**src/rtl/if_stage_if.sv**
```systemverilog
// Instruction-memory fetch bus between the IF stage (master) and the instruction memory (slave).
// The IF stage drives the address and request; the memory returns ready and data for that address.
interface if_stage_if;
    logic [31:0] imem_addr;
    logic        imem_req;
    logic        imem_ready;
    logic [31:0] imem_rdata;

    modport master (
        output imem_addr,
        output imem_req,
        input  imem_ready,
        input  imem_rdata
    );

    modport slave (
        input  imem_addr,
        input  imem_req,
        output imem_ready,
        output imem_rdata
    );
endinterface

```
**src/rtl/if_stage.sv**
```systemverilog
// Instruction fetch stage: PC register, pending-redirect latch and the IF/ID pipeline register.
// Redirects have delay-slot semantics; a redirect seen while not advancing is held until the next advance.
module if_stage #(
    parameter logic [31:0] RESET_PC = 32'h0000_3000
) (
    input  logic               clk,
    input  logic               reset,
    input  logic               stall,
    input  logic               flush,
    input  logic               redirect,
    input  logic [31:0]        redirect_pc,
    if_stage_if.master         imem,
    output logic [31:0]        id_instr,
    output logic [31:0]        id_pc4,
    output logic               id_valid
);

    logic [31:0] pc_q,       pc_d;
    logic        pend_vld_q, pend_vld_d;
    logic [31:0] pend_pc_q,  pend_pc_d;
    logic [31:0] instr_q,    instr_d;
    logic [31:0] pc4_q,      pc4_d;
    logic        valid_q,    valid_d;

    logic        advance;
    logic [31:0] pc_plus4;
    logic [31:0] redirect_aligned;

    assign advance          = !stall && imem.imem_ready;
    assign pc_plus4         = pc_q + 32'd4;
    assign redirect_aligned = {redirect_pc[31:2], 2'b00};

    // Fetch request tracks reset directly so the very first edge after release already fetches.
    assign imem.imem_addr = pc_q;
    assign imem.imem_req  = reset;

    always_comb begin
        pc_d       = pc_q;
        pend_vld_d = pend_vld_q;
        pend_pc_d  = pend_pc_q;

        if (advance) begin
            pend_vld_d = 1'b0;
            if (redirect) begin
                pc_d = redirect_aligned;
            end else if (pend_vld_q) begin
                pc_d = pend_pc_q;
            end else begin
                pc_d = pc_plus4;
            end
        end else if (redirect) begin
            // Latest redirect wins while the stage cannot advance.
            pend_vld_d = 1'b1;
            pend_pc_d  = redirect_aligned;
        end
    end

    always_comb begin
        instr_d = instr_q;
        pc4_d   = pc4_q;
        valid_d = valid_q;

        if (flush) begin
            instr_d = 32'h0;
            valid_d = 1'b0;
        end else if (advance) begin
            instr_d = imem.imem_rdata;
            pc4_d   = pc_plus4;
            valid_d = 1'b1;
        end else if (!stall) begin
            // Memory not ready: inject a bubble, keep the last PC+4.
            instr_d = 32'h0;
            valid_d = 1'b0;
        end
    end

    always_ff @(posedge clk or negedge reset) begin
        if (!reset) begin
            pc_q       <= RESET_PC;
            pend_vld_q <= 1'b0;
            pend_pc_q  <= 32'h0;
            instr_q    <= 32'h0;
            pc4_q      <= 32'h0;
            valid_q    <= 1'b0;
        end else begin
            pc_q       <= pc_d;
            pend_vld_q <= pend_vld_d;
            pend_pc_q  <= pend_pc_d;
            instr_q    <= instr_d;
            pc4_q      <= pc4_d;
            valid_q    <= valid_d;
        end
    end

    assign id_instr = instr_q;
    assign id_pc4   = pc4_q;
    assign id_valid = valid_q;

endmodule

```
**src/flat_wrapper.sv**
```systemverilog
// flat-port wrapper written by rule: the top's interface ports become plain ports
module if_stage_flat 
#(
    parameter logic [31:0] RESET_PC = 32'h0000_3000
)
  (clk, reset, stall, flush, redirect, redirect_pc, id_instr, id_pc4, id_valid, imem_imem_addr, imem_imem_req, imem_imem_ready, imem_imem_rdata);
  if_stage_if imem_i ();
  input  logic clk;
  input  logic reset;
  input  logic stall;
  input  logic flush;
  input  logic redirect;
  input  logic [31:0] redirect_pc;
  output logic [31:0] id_instr;
  output logic [31:0] id_pc4;
  output logic id_valid;
  output wire logic [$bits(imem_i.imem_addr)-1:0] imem_imem_addr;
  output wire logic [$bits(imem_i.imem_req)-1:0] imem_imem_req;
  input wire logic [$bits(imem_i.imem_ready)-1:0] imem_imem_ready;
  input wire logic [$bits(imem_i.imem_rdata)-1:0] imem_imem_rdata;
  assign imem_imem_addr = imem_i.imem_addr;
  assign imem_imem_req = imem_i.imem_req;
  assign imem_i.imem_ready = imem_imem_ready;
  assign imem_i.imem_rdata = imem_imem_rdata;
  if_stage #(.RESET_PC(RESET_PC)) u_core (.clk(clk), .reset(reset), .stall(stall), .flush(flush), .redirect(redirect), .redirect_pc(redirect_pc), .imem(imem_i), .id_instr(id_instr), .id_pc4(id_pc4), .id_valid(id_valid));
endmodule
```
**config.mk**
```make
export PLATFORM = asap7
export DESIGN_NAME = if_stage_flat
export DESIGN_NICKNAME = d
export VERILOG_FILES = /design/src/rtl/if_stage_if.sv /design/src/rtl/if_stage.sv /design/src/flat_wrapper.sv
export SDC_FILE = /design/constraint.sdc
export NUM_CORES = 1
export LEC_CHECK = 0
export ABC_AREA = 0
export BUFFER_PORTS_ARGS = -buffer_cell BUFx2_ASAP7_75t_R
export CAP_MARGIN = 10
export CORE_MARGIN = 2
export CORE_UTILIZATION = 50
export CORNER = BC
export CTS_CLUSTER_SIZE = 40
export DETAILED_ROUTE_END_ITERATION = 7
export PLACE_DENSITY = 0.73
export SYNTH_ARGS = -nofsm -noshare
export SYNTH_HDL_FRONTEND = slang
export SYNTH_SLANG_ARGS = --single-unit
```
**constraint.sdc**
```tcl
# times in ps, capacitances in fF
create_clock -name clk -period 367 [get_ports clk]
set_clock_uncertainty 20 [all_clocks]
set_input_delay 36.7 -clock clk [delete_from_list [all_inputs] [get_ports clk]]
set_output_delay 36.7 -clock clk [all_outputs]
set_load 1 [all_outputs]
```
Word level (Yosys, flattened, before mapping)

Index checks and enable logic that the tools add are counted.

$add $sub $neg: 1
Multiply operators: 0
Div/mod/pow operators: 0
$lt $le $gt $ge: 0
Equal/unequal tests: 1
Shift-type cells: 0
Muxes and demuxes: 10
Bitwise operators: 2
Reduce and logical (&&, ||, !) cells: 5

Operator list:

| kind                                                                     | count |
|---|---|
| 32-bit two-way mux                                                       | 5 |
| 32-bit by 3-bit adder with 32-bit output (second input constant)         | 1 |
| 1-bit two-way mux                                                        | 5 |
| 2-bit AND reduction                                                      | 2 |
| 3-bit by 1-bit inequality test with 1-bit output (second input constant) | 1 |
| 1-bit inverter                                                           | 2 |
| 2-bit nonzero test                                                       | 1 |
| 1-bit logical AND                                                        | 1 |
| 1-bit logical NOT                                                        | 1 |

Register bits after elaboration: 128
Bits in latches: 0
Memory bits (writable): 0
Memory bits (read-only): 0
Bits of input ports: 70
Output and inout port bits: 98
Logic and storage cells: 25
Memories kept: 0

Logic depth before layout (Yosys ltp)

Gate-level depths: netlist of the first run.

Depth after elaboration: 4
Mapped depth: 8
Gate-level depth less buffers: 5

Worst setup path before layout of the first run

No wires, ideal clock.

Path kind: register to register
Start point: register u_core.pc_q[3], in the netlist u_core.imem.imem_addr[3]
End point: register u_core.pc_q[20], in the netlist u_core.imem.imem_addr[20]
Library setup time: 15.0 ps
Arrival: 220.9 ps
Required time: 332.0 ps
Path slack: 111.0 ps
Cell stages (with the launch flop): 9
Path buffers: 3
Period minus slack after synthesis: 256.0 ps
Cell sequence: DFFASRHQNx1 -> OR5x1 -> BUFx6f -> OR4x1 -> BUFx6f -> BUFx12f -> OR3x1 -> AO221x1 -> AOI21x1

Cells in the longest elaborated chain, start to end: 3

RTL lines:

| what                                     | line           | RTL |
|---|---|---|
| from (decl)                              | if_stage.sv:18 | `logic [31:0] pc_q, pc_d;` |
| from (signal assigned)                   | if_stage.sv:86 | `pc_q <= pc_d;` |
| 32-bit by 3-bit adder with 32-bit output | if_stage.sv:30 | `assign pc_plus4 = pc_q + 32'd4;` |
| 32-bit two-way mux                       | if_stage.sv:46 | `end else if (pend_vld_q) begin` |
| 32-bit two-way mux                       | if_stage.sv:44 | `if (redirect) begin` |

Every way passes these cells.
A chain may end at the register's enable or synchronous reset.

Final worst setup path of the first run

Start point: register u_core.pc_q[3], in the netlist u_core.imem.imem_addr[3]
End point: register u_core.pc_q[16], in the netlist u_core.imem.imem_addr[16]

The elaborated chain is that of the path after synthesis.

==> results.md, run 1 <==
Power and ir drop:
- The overall power is 1.60 mW.
- Of the total power, the share spent switching nets is 0.307.
- For this design the total switching power over the nets is 0.493 mW.
- For this design the static power due to leakage is 63.1 nW.
- The power per standard cell area is 12200 nW/um^2.
- The share of total power dissipated in sequential elements is 0.348.
- Of the total power, the clock network draws 0.377.
- The peak ir drop on the vdd network is 5.67 mV.
- The share of total power dissipated in combinational logic is 0.275.
- The internal power of the cells totals 1.11 mW.

Route:
- The detail route stage leaves a number of antenna-violating nets equal to 0.
- Dividing the detail-routed wire length by the instance count gives 2.07 um.
- Wires add up to 2.55 mm.
- The first-pass iteration count of the detailed router is 4.
- The first routing iteration left 181 violations.
- For this run, design rule violations remaining after detail routing come to 0.
- Detailed routing inserted a total of 8177 vias.
- Dividing the detail-routed via count by the number of cells gives 6.63.

Global routing:
- The first global-routing pass estimated 3.97 mm of wire.
- For this run the aggregate overflow at the end of global routing stands at 0.
- In the global route stage, overall resource usage came out at 0.0966.
- The number of global-route vias before repair is 7368.
- Entering global routing, the biggest net connects 55 pins.

Clock tree:
- After clock tree synthesis, the clock-pin slew on the worst setup and hold paths is 12 ps.
- The level count of the clock H-tree is 4.
- The clock latency at the later pin of the worst-skew pair is 61 ps.
- Clock tree synthesis selected as its root buffer the cell BUFx4.
- The clock buffer count from CTS is 17.
- Counting along the longest clock path gives a buffer depth of 2.
- Once the clock tree was built, the setup fixing pass inserted 0 buffers.
- The CTS tree is done.
- The number of sinks handled by clock tree synthesis is 124.

Synth:
- Synthesis inferred 124 register bits.
- The dominant register cell in the synthesized netlist is DFFASRHQNx1.
- Summing every instance area after synthesis gives 94.1 sq um.
- The synthesized instance count is 659.
- Of all flip-flops after synthesis, the portion carrying an async set or reset was 1.00.
- Ranked by total cell area, the synthesized netlist is headed by DFFASRHQNx1 50%, AO21x1 7.9%, INVx1 5.0%.
- The synthesized design spends more area on one cell type than any other, namely DFFASRHQNx1.
- The fraction of synthesized cell area taken by the top area cell type is 0.500.
- The synthesized area divided by synthesized cell count is 0.143 sq um.
- The count of yosys warnings during synthesis is 1.
- The number of distinct library cells after synthesis is 33.
- Of the synthesized area, sequential elements account for 0.500.

Worst hold path:
- In this run the worst hold path is classified as in -> async.

Floorplanning:
- The core area is 184 sq um.
- The number of I/O pins is 168.
- The count of standard-cell rows is 50.
- The die boundary width is 17.7 um.
- The die is 17.7 um tall.
- The initial cell density of the core is 0.510.
- The floorplan die area is 314 sq um.

Placement:
- The half-perimeter wire length after placement is 1.75 mm.
- The routability-driven placement congestion ratio is 0.571.
- The placed instances occupy a cell area of 112 sq um.
- The number of buffers inserted by port buffering is 161.
- The total placed cells including tap cells is 1011.

Critical path:
- The required time reported for the critical path endpoint is 394 ps.
- The critical path's slowest cell is OR4x1.
- The critical path is of the reg -> reg type.
- The critical path goes through OR5x1 > OR4x1 > BUFx3 > XNOR2x2 > AO21x1 > OA211x2.
- The kind of end point of the critical path is a flop.
- Along the worst path, the maximum fanout reaches 14.
- Data on the critical path arrives at its endpoint at 331 ps.
- The largest stage delay on the critical path is 65 ps.
- The element type at the critical path start is a flop.

STA:
- The count of endpoints failing setup in the final report is 0.
- The number of max-slew violations in the final report is 0.
- The worst path in the final design needs a cycle of 305 ps, including I/O delays and setup.
- The transition at the pin with the smallest max-transition slack is 146 ps.
- The sum of negative setup slack is 0 ps.
- Derived from the worst setup path, the maximum achievable clock frequency is 3.28 GHz.
- The count of endpoints failing hold in the final timing report is 0.
- Setup repair after global routing left no endpoint under its margin.
- The final clock period utilization by the worst path is 0.830.
- The worst slew margin relative to its limit is 0.544.

Final layout:
- The area added between synthesis and finish is 39.3%.
- The total non-filler cell area in the finished layout is 131 sq um.
- For this run, the number of standard cells in the final layout without fillers is 1234.
- The post-layout net count is 1191.
- The final antenna diode count is 0.
- The share of layout cells above drive strength 1 is 0.417.
- Measured on the finished design, the core utilization comes to 0.711.

Flow run:
- Max-cap violations in this run came to 0.

Outcome:
- The run finished with clean final reports.
registers in the layout, summed over array words and instances, names as in the netlist:
name	flops
u_core.pend_pc_q	30
u_core.id_valid	1
u_core.imem.imem_addr	30
u_core.id_pc4	30
u_core.id_instr	32
u_core.pend_vld_q	1
cell usage in the layout, fill, tap and decap left out:
cell	Yosys	routed
AOI221x1	1	1
DFFASRHQNx1	124	124
INVx1	107	107
AND2x2	17	17
TIELOx1	1	4
OR5x1	4	4
INVx5	0	2
BUFx6f	2	1
NOR3x1	1	1
AOI21x1	12	12
OR3x1	40	40
AO21x1	85	85
OR3x4	1	1
OAI21x1	19	19
BUFx4	0	1
OA211x2	19	19
BUFx10	0	16
BUFx12	0	6
INVx4	0	3
OR2x2	4	4
AO221x1	2	2
XNOR2x1	4	4
NAND2x1	10	10
OR3x2	2	2
AO31x2	2	2
XNOR2x2	12	12
AO32x1	33	33
BUFx2	45	354
OA222x2	1	1
OA21x2	14	14
INVx3	0	1
BUFx3	3	16
AOI22x1	4	4
TIEHIx1	1	124
NOR2x1	53	53
AO22x1	5	5
AND3x1	16	15
OR4x1	14	14
AND3x2	0	1
final timing paths:
path,cells after the start,to,slack [ps],start
worst min register to register,1,u_core.id_pc4[20],18,u_core.id_pc4[20]
min in group clk,5,u_core.id_instr[25],2,imem_imem_rdata[25]
worst min-delay path,4,u_core.id_pc4[7],0.8,reset
worst max register to register,6,u_core.imem.imem_addr[16],62,u_core.imem.imem_addr[3]
max in group asynchronous,4,u_core.id_instr[14],273,reset
worst max-delay path,6,u_core.imem.imem_addr[16],62,u_core.imem.imem_addr[3]
routing by layer:
layer,global-route usage,routed length [um],up-vias
M7,0,0,-
M6,0,0,0
M5,0.0252,83,0
M4,0.0360,318,83
M3,0.185,1200,662
M2,0.227,954,4412
M1,-,-,3020
synthesized netlist by cell type (2+ instances only):
cell,count
AND2x2,17
AND3x1,16
AO21x1,85
AO221x1,2
AO22x1,5
AO31x2,2
AO32x1,33
AOI21x1,12
AOI22x1,4
BUFx2,45
BUFx3,3
BUFx6f,2
DFFASRHQNx1,124
INVx1,107
NAND2x1,10
NOR2x1,53
OA211x2,19
OA21x2,14
OAI21x1,19
OR2x2,4
OR3x1,40
OR3x2,2
OR4x1,14
OR5x1,4
XNOR2x1,4
XNOR2x2,12
logic make-up (layout without fill, tap and decap cells):
kind of cell,after synthesis,after routing,synth area share
AO/OA/AOI/OAI,197,197,0.222
AND/OR/NAND/NOR,162,162,0.156
buffers and inverters,158,507,0.0933
flip-flops,124,124,0.500
XOR/XNOR,16,16,0.0279
other,2,128,0.000930
timing repair:
item	in CTS	in global routing
resized for setup	0	0
setup endpoints to repair	0	0
endpoints found under the hold margin	130	0
hold buffers	191	0
area by class of cell:
type / count / area, sq um
multi-input combinational: 375 / 38.2
fill: 982 / 53.4
tie: 128 / 5.60
timing repair buffer: 368 / 27.1
inverter: 107 / 4.68
clock buffer: 26 / 4.99
clock inverter: 6 / 0.539
sequential: 124 / 47.0
tap: 100 / 2.92
metrics by stage:
step	setup WS (ps)	hold slack, ps
after global routing	58.1	0.222
after CTS	66.2	0.209
final	62.5	0.788
after global placement	71.1	18.3
after detailed placement	69.2	18.5
after floorplan	111	-9.09
power groups by stage:
stage          clock, mW  sequential, mW  combinational (mW)
2_1_floorplan          0           0.552               0.275
6_report           0.605           0.558               0.441
4_1_cts            0.610           0.558               0.441
3_3_place_gp           0           0.564               0.387
3_5_place_dp           0           0.565               0.389
5_1_grt            0.626           0.562               0.464
worst max-delay path, delay by kind of cell (launching register included):
kind | cells | cell delay, ps
simple gates | 2 | 121
flops | 1 | 58
buf+inv | 1 | 31
xor+xnor | 1 | 22
compound gates | 2 | 32
(Power assumes the default switching activity.)
==> run 2, diff against run 1 <==
Clock period 367 ps to 300 ps, I/O delays scaled along.
==> results.md, run 2 (synthesis results as in run 1) <==
Floorplanning:
- The number of I/O pins is 168 (unchanged).
- The vertical extent of the die was 17.7 um (unchanged).
- The core area is 184 sq um (unchanged).
- The initial cell density of the core is 0.510 (unchanged).
- The floorplan die area is 314 sq um (unchanged).
- The die boundary width came to 17.7 um (unchanged).
- The count of standard-cell rows is 50 (unchanged).

Critical path:
- The largest stage delay on the critical path came to 58 ps (-7 ps).
- The worst setup path is of the reg -> reg kind.
- The worst setup path is launched from a flop.
- The family with the most delay on the worst path is simple AND/OR/NAND/NOR gates.
- The sum of buffers and inverters on the critical path is 0 (-1).
- The kind of end point of the critical path is a flop.
- The maximum fanout count along the critical path is 13 (-1).
- The required time reported for the critical path endpoint was 325 ps (-68 ps).
- The critical path's slowest cell is OR4x1.
- The arrival time reported for the critical path endpoint was 294 ps (-37 ps).
- The signal on the critical path passes through OR5x1 > OR4x1 > OR3x2 > XNOR2x1 > OA222x2.

STA:
- The count of endpoints failing hold in the final timing report is 0 (unchanged).
- Setup repair after global routing left no endpoint under its margin.
- The count of endpoints failing setup in the final report came to 0 (unchanged).
- The final clock period utilization by the worst path came to 0.896 (+0.0662).
- The worst slew margin relative to its limit is 0.495 (-0.0492).
- The sum of negative setup slack came to 0 ps (unchanged).
- The upper clock frequency limit is 3.72 GHz (+13%).
- The final critical-path required period is 269 ps (-35.7 ps).
- The transition at the pin with the smallest max-transition slack is 162 ps (+15.7 ps).
- The number of max-slew violations in the final report was 0 (unchanged).
- The worst path setup slack after routing is 31.2 ps (-31.3 ps).
- The smallest hold slack is 5.68 ps (+4.89 ps).

Clock tree:
- The clock slew at the register clock pins of the worst setup and hold paths is 11 ps (about the same).
- The level count of the clock H-tree is 4 (unchanged).
- The clock latency at the later pin of the worst-skew pair is 62 ps (about the same).
- The number of buffers between clock root and the deepest sink came to 2 (unchanged).
- The clock buffer count from CTS is 17 (unchanged).
- The post-cts repair resize count came to 0 (unchanged).
- CTS placed an instance of BUFx4 at the clock tree root.
- TritonCTS built the clock tree.
- The number of sinks handled by clock tree synthesis is 124 (unchanged).

Final layout:
- The top cell types in the final layout, fill and taps aside, are 417 x BUFx2, 124 x DFFASRHQNx1, 124 x TIEHIx1, 107 x INVx1, 85 x AO21x1.
- The final antenna diode count was 0 (unchanged).
- The number of flip-flops in the largest register was 32 (unchanged).
- Compared with the post-synthesis result, the final layout area differs by 44.5%.
- The most common cell after layout, fill and taps aside is BUFx2.
- The post-layout net count is 1257 (+5.5%).
- The share of layout cells above drive strength 1 was 0.449 (+0.0321).

Outcome:
- The run finished with clean final reports.

Placement:
- The number of buffers inserted by port buffering is 161 (unchanged).
- The routability-driven placement congestion ratio is 0.572 (+0.16%).
- The worst setup slack after placement was 31.3 ps (-37.8 ps).
- The half-perimeter wire length after placement is 1.73 mm (-1.3%).

Power and ir drop:
- The power per standard cell area is 14500 nW/um^2 (+18%).
- The peak ir drop on the vdd network is 4.77 mV (-16%).
- The static leakage is 66.2 nW (+4.8%).

Route:
- The routed via count was 8546 (+4.5%).
- The first-pass iteration count of the detailed router is 4 (unchanged).
- The number of DRC markers after the initial detailed-route iteration is 206 (+14%).
- The final routed DRC violation total is 0 (unchanged).
- The average routed wire per standard cell was 2.04 um (-1.3%).
- The ratio of routed vias to standard cells is 6.57 (-0.79%).
- The count of nets left with antenna violations after detail routing is 0 (unchanged).
- The routed wire length was 2.66 mm (+4.0%).

Global routing:
- The total grt overflow came to 0 (unchanged).
- The pin count of the biggest net entering global routing came to 70 (+27%).
- The first-pass GRT wire length came to 4.01 mm (+0.88%).
- The global-route usage over all layers is 0.0974 (+0.000861).
- The number of global-route vias before repair is 7434 (+0.90%).

Flow run:
- The max-capacitance violation count is 0 (unchanged).

Worst hold path:
- The kind of path behind the tightest hold check is in -> reg.
run 2: path summary, 6_finish.rpt:
kind	slack (ps)	depth (start not counted)	to	startpoint
setup / recovery	31	5	u_core.imem.imem_addr[25]	u_core.imem.imem_addr[4]
hold / removal	6	4	u_core.id_pc4[17]	flush
setup reg to reg	31	5	u_core.imem.imem_addr[25]	u_core.imem.imem_addr[4]
hold reg to reg	18	1	u_core.id_pc4[17]	u_core.id_pc4[17]
max in group asynchronous	192	6	u_core.imem.imem_addr[20]	reset
min in group asynchronous	7	6	u_core.id_pc4[31]	reset
run 2: layout make-up:
cell class	instances	area [sq um]
clock buffers	25	4.80
clock inverters	7	0.598
fillers	943	48.6
inverters	107	4.68
multi-input cells	375	38.2
flip-flops and latches	124	47.0
well taps	100	2.92
tie cells	128	5.60
repair buffers	434	32.1
run 2: power breakdown:
| group | switching [mW] | internal (mW) |
|---|---|---|
| sequential | 0.0726 | 0.605 |
| combinational | 0.270 | 0.299 |
| clock | 0.268 | 0.455 |
| total | 0.610 | 1.36 |
run 2: worst register-to-register path, stage by stage (launching register included):
cell,delay (ps)
DFFASRHQNx1,52
OR5x1,39
OR4x1,58
OR3x2,44
XNOR2x1,15
OA222x2,27
run 2: per-stage QoR:
stage	util	total power [mW]	instance area (sq um)	instances
floorplan	-	1.01	99.6	785
global placement	0.607	1.17	112	1013
detailed placement	0.607	1.17	112	1013
CTS	0.719	1.96	133	1255
global route	0.737	2.03	136	1300
finish	0.737	1.97	136	1300
run 2: what timing repair did:
| action | 4_1_cts | 5_1_grt |
|---|---|---|
| setup buffers | 0 | 0 |
| endpoints found under the hold margin | 139 | 46 |
| endpoints found under the setup margin | 0 | 0 |
| hold buffers | 210 | 45 |
run 2: metal layers:
| metal | global-route usage | wire length (um) | up-vias |
|---|---|---|---|
| M7 | 0 | 0 | - |
| M6 | 0 | 0 | 0 |
| M5 | 0.0281 | 91 | 2 |
| M4 | 0.0380 | 377 | 98 |
| M3 | 0.187 | 1270 | 738 |
| M2 | 0.225 | 914 | 4555 |
| M1 | - | - | 3153 |
==> run 3, diff against run 2 <==
Settings changed: CORE_MARGIN 2 to not set, CTS_BUF_LIST set to BUFx8_ASAP7_75t_R.
==> results.md, run 3 (synthesis results as in run 1) <==
Route:
- The first-pass iteration count of the detailed router is 4 (unchanged).
- The wire length on M2 is 834 um (-8.8%).
- The sum of M3 wire segment lengths after detailed routing is 1.13 mm (-11%).
- The M4 wirelength from detailed routing came to 302 um (-20%).
- The routed wire length is 2.35 mm (-12%).
- The count of nets left with antenna violations after detail routing is 0 (unchanged).
- The final routed DRC violation total is 0 (unchanged).
- The average routed wire per standard cell is 1.92 um (-5.8%).
- The ratio of routed vias to standard cells is 6.58 (about the same).
- The number of DRC markers after the initial detailed-route iteration is 220 (+6.8%).
- The routed via count is 8027 (-6.1%).

Clock tree:
- TritonCTS built the clock tree.
- The level count of the clock H-tree is 4 (unchanged).
- The clock latency at the later pin of the worst-skew pair is 47 ps (-15 ps).
- The post-cts repair resize count is 0 (unchanged).
- The post-CTS setup buffer count is 0 (unchanged).
- The hold buffer count at cts is 172 (-18%).
- The clock slew at the register clock pins of the worst setup and hold paths is 11 ps (about the same).
- The number of buffers between clock root and the deepest sink is 2 (unchanged).
- The number of sinks handled by clock tree synthesis is 124 (unchanged).
- The root cell of the clock tree is BUFx8.
- The clock buffer count from CTS is 17 (unchanged).

Floorplanning:
- The die boundary width is 15.7 um (-11%).
- The initial cell density of the core is 0.510 (unchanged).
- The vertical extent of the die is 15.7 um (-11%).
- The count of standard-cell rows was 50 (unchanged).
- The floorplan die area was 247 sq um (-21%).
- The number of I/O pins came to 168 (unchanged).
- The core area was 184 sq um (unchanged).

STA:
- Setup repair after global routing left no endpoint under its margin.
- The number of max-slew violations in the final report is 0 (unchanged).
- The count of endpoints failing hold in the final timing report is 0 (unchanged).
- The sum of negative setup slack is 0 ps (unchanged).
- The transition at the pin with the smallest max-transition slack is 155 ps (-6.69 ps).
- The worst slew margin relative to its limit was 0.516 (+0.0209).
- The final clock period utilization by the worst path is 0.889 (-0.00649).
- The final critical-path required period is 267 ps (-1.95 ps).
- The upper clock frequency limit came to 3.75 GHz (+0.73%).
- The count of endpoints failing setup in the final report is 0 (unchanged).

Global routing:
- The number of global-route vias before repair is 7270 (-2.2%).
- The total grt overflow is 0 (unchanged).
- The global-route usage over all layers is 0.116 (+0.0186).
- The pin count of the biggest net entering global routing is 50 (-29%).
- The first-pass GRT wire length is 3.69 mm (-7.9%).

Placement:
- The half-perimeter wire length after placement is 1.56 mm (-9.4%).
- The routability-driven placement congestion ratio is 0.577 (+0.87%).
- The total placed cells including tap cells came to 1016 (+0.30%).
- The number of buffers inserted by port buffering is 161 (unchanged).

Outcome:
- The run finished with clean final reports.

Flow run:
- The max-capacitance violation count is 0 (unchanged).

Worst hold path:
- The worst hold path belongs to the class in -> async.

Final layout:
- The filler cell count in the final layout is 973 (+3.2%).
- The post-layout net count is 1177 (-6.4%).
- The most common cell after layout, fill and taps aside is BUFx2.
- In the layout the commonest cells are 332 x BUFx2, 124 x DFFASRHQNx1, 124 x TIEHIx1, 110 x INVx1, 85 x AO21x1.
- The count of non-filler cells in the finished layout is 1220 (-6.2%).
- Compared with the post-synthesis result, the final layout area differs by 37.0%.
- The final antenna diode count is 0 (unchanged).
- The number of flip-flops in the largest register was 32 (unchanged).
- The share of layout cells above drive strength 1 came to 0.407 (-0.0420).

Power and ir drop:
- The peak ir drop on the vdd network is 4.52 mV (-5.4%).
- The static leakage is 61.4 nW (-7.3%).
- The power per standard cell area was 13600 nW/um^2 (-6.0%).

Critical path:
- The maximum fanout count along the critical path was 13 (unchanged).
- The required time reported for the critical path endpoint is 311 ps (-14 ps).
- The setup path with the least slack is of type reg -> reg.
- The arrival time reported for the critical path endpoint is 278 ps (-16 ps).
- The element type at the critical path start is a flop.
- The kind of end point of the critical path is a flop.
## run 3: changes by cell type in the layout (fill, tap and decap cells not counted), sizes merged
cell / delta
BUF: -87
INV: +7
## run 3: cell type report
type                            count  area (sq um)  area share
Tap cell                          100          2.92      0.0226
Inverter                          107          4.68      0.0363
Clock inverter                     14         0.977     0.00758
Multi-Input combinational cell    375          38.2       0.296
Timing Repair Buffer              354          26.4       0.205
Clock buffer                       18          3.15      0.0244
Sequential cell                   124          47.0       0.365
Tie cell                          128          5.60      0.0434
## run 3: per-stage QoR
stage	hold WS [ps]	cell area, sq um	power [mW]	setup WS [ps]	utilization
after floorplan	-15.8	99.6	1.01	44.0	-
after global placement	18.4	112	1.16	38.5	0.608
after detailed placement	18.6	112	1.17	37.8	0.608
after CTS	0.109	129	1.76	33.8	0.699
after global routing	0.0747	129	1.81	25.3	0.699
final	1.72	129	1.76	33.2	0.699
## run 3: final timing paths
| check | startpoint | cells past startpoint | slack (ps) | endpoint |
|---|---|---|---|---|
| setup / recovery | u_core.imem.imem_addr[4] | 6 | 33 | u_core.imem.imem_addr[16] |
| hold / removal | reset | 4 | 2 | u_core.imem.imem_addr[19] |
| setup reg to reg | u_core.imem.imem_addr[4] | 6 | 33 | u_core.imem.imem_addr[16] |
| hold reg to reg | u_core.id_pc4[20] | 1 | 19 | u_core.id_pc4[20] |
| max in group asynchronous | reset | 4 | 193 | u_core.id_instr[21] |
| min in group clk | redirect_pc[11] | 4 | 2 | u_core.pend_pc_q[11] |
## run 3: report_power, final
part	switching (mW)	internal (mW)	total, mW
Sequential	0.0724	0.604	0.676
Clock	0.254	0.290	0.544
Combinational	0.258	0.277	0.535
Total	0.585	1.17	1.76
## run 3: layer usage
metal  global-route usage  part of all wire
M2                  0.280              0.36
M3                  0.230              0.48
M4                 0.0285              0.13
M5                 0.0307             0.035
M6                      0                 0
M7                      0                 0
## run 3: worst max-delay path, cell delays in order (launching register included)
cell and delay (ps):
DFFASRHQNx1 51, OR5x1 38, OR4x1 58, BUFx6f 28, XNOR2x2 22, AO21x1 13, OA211x2 19
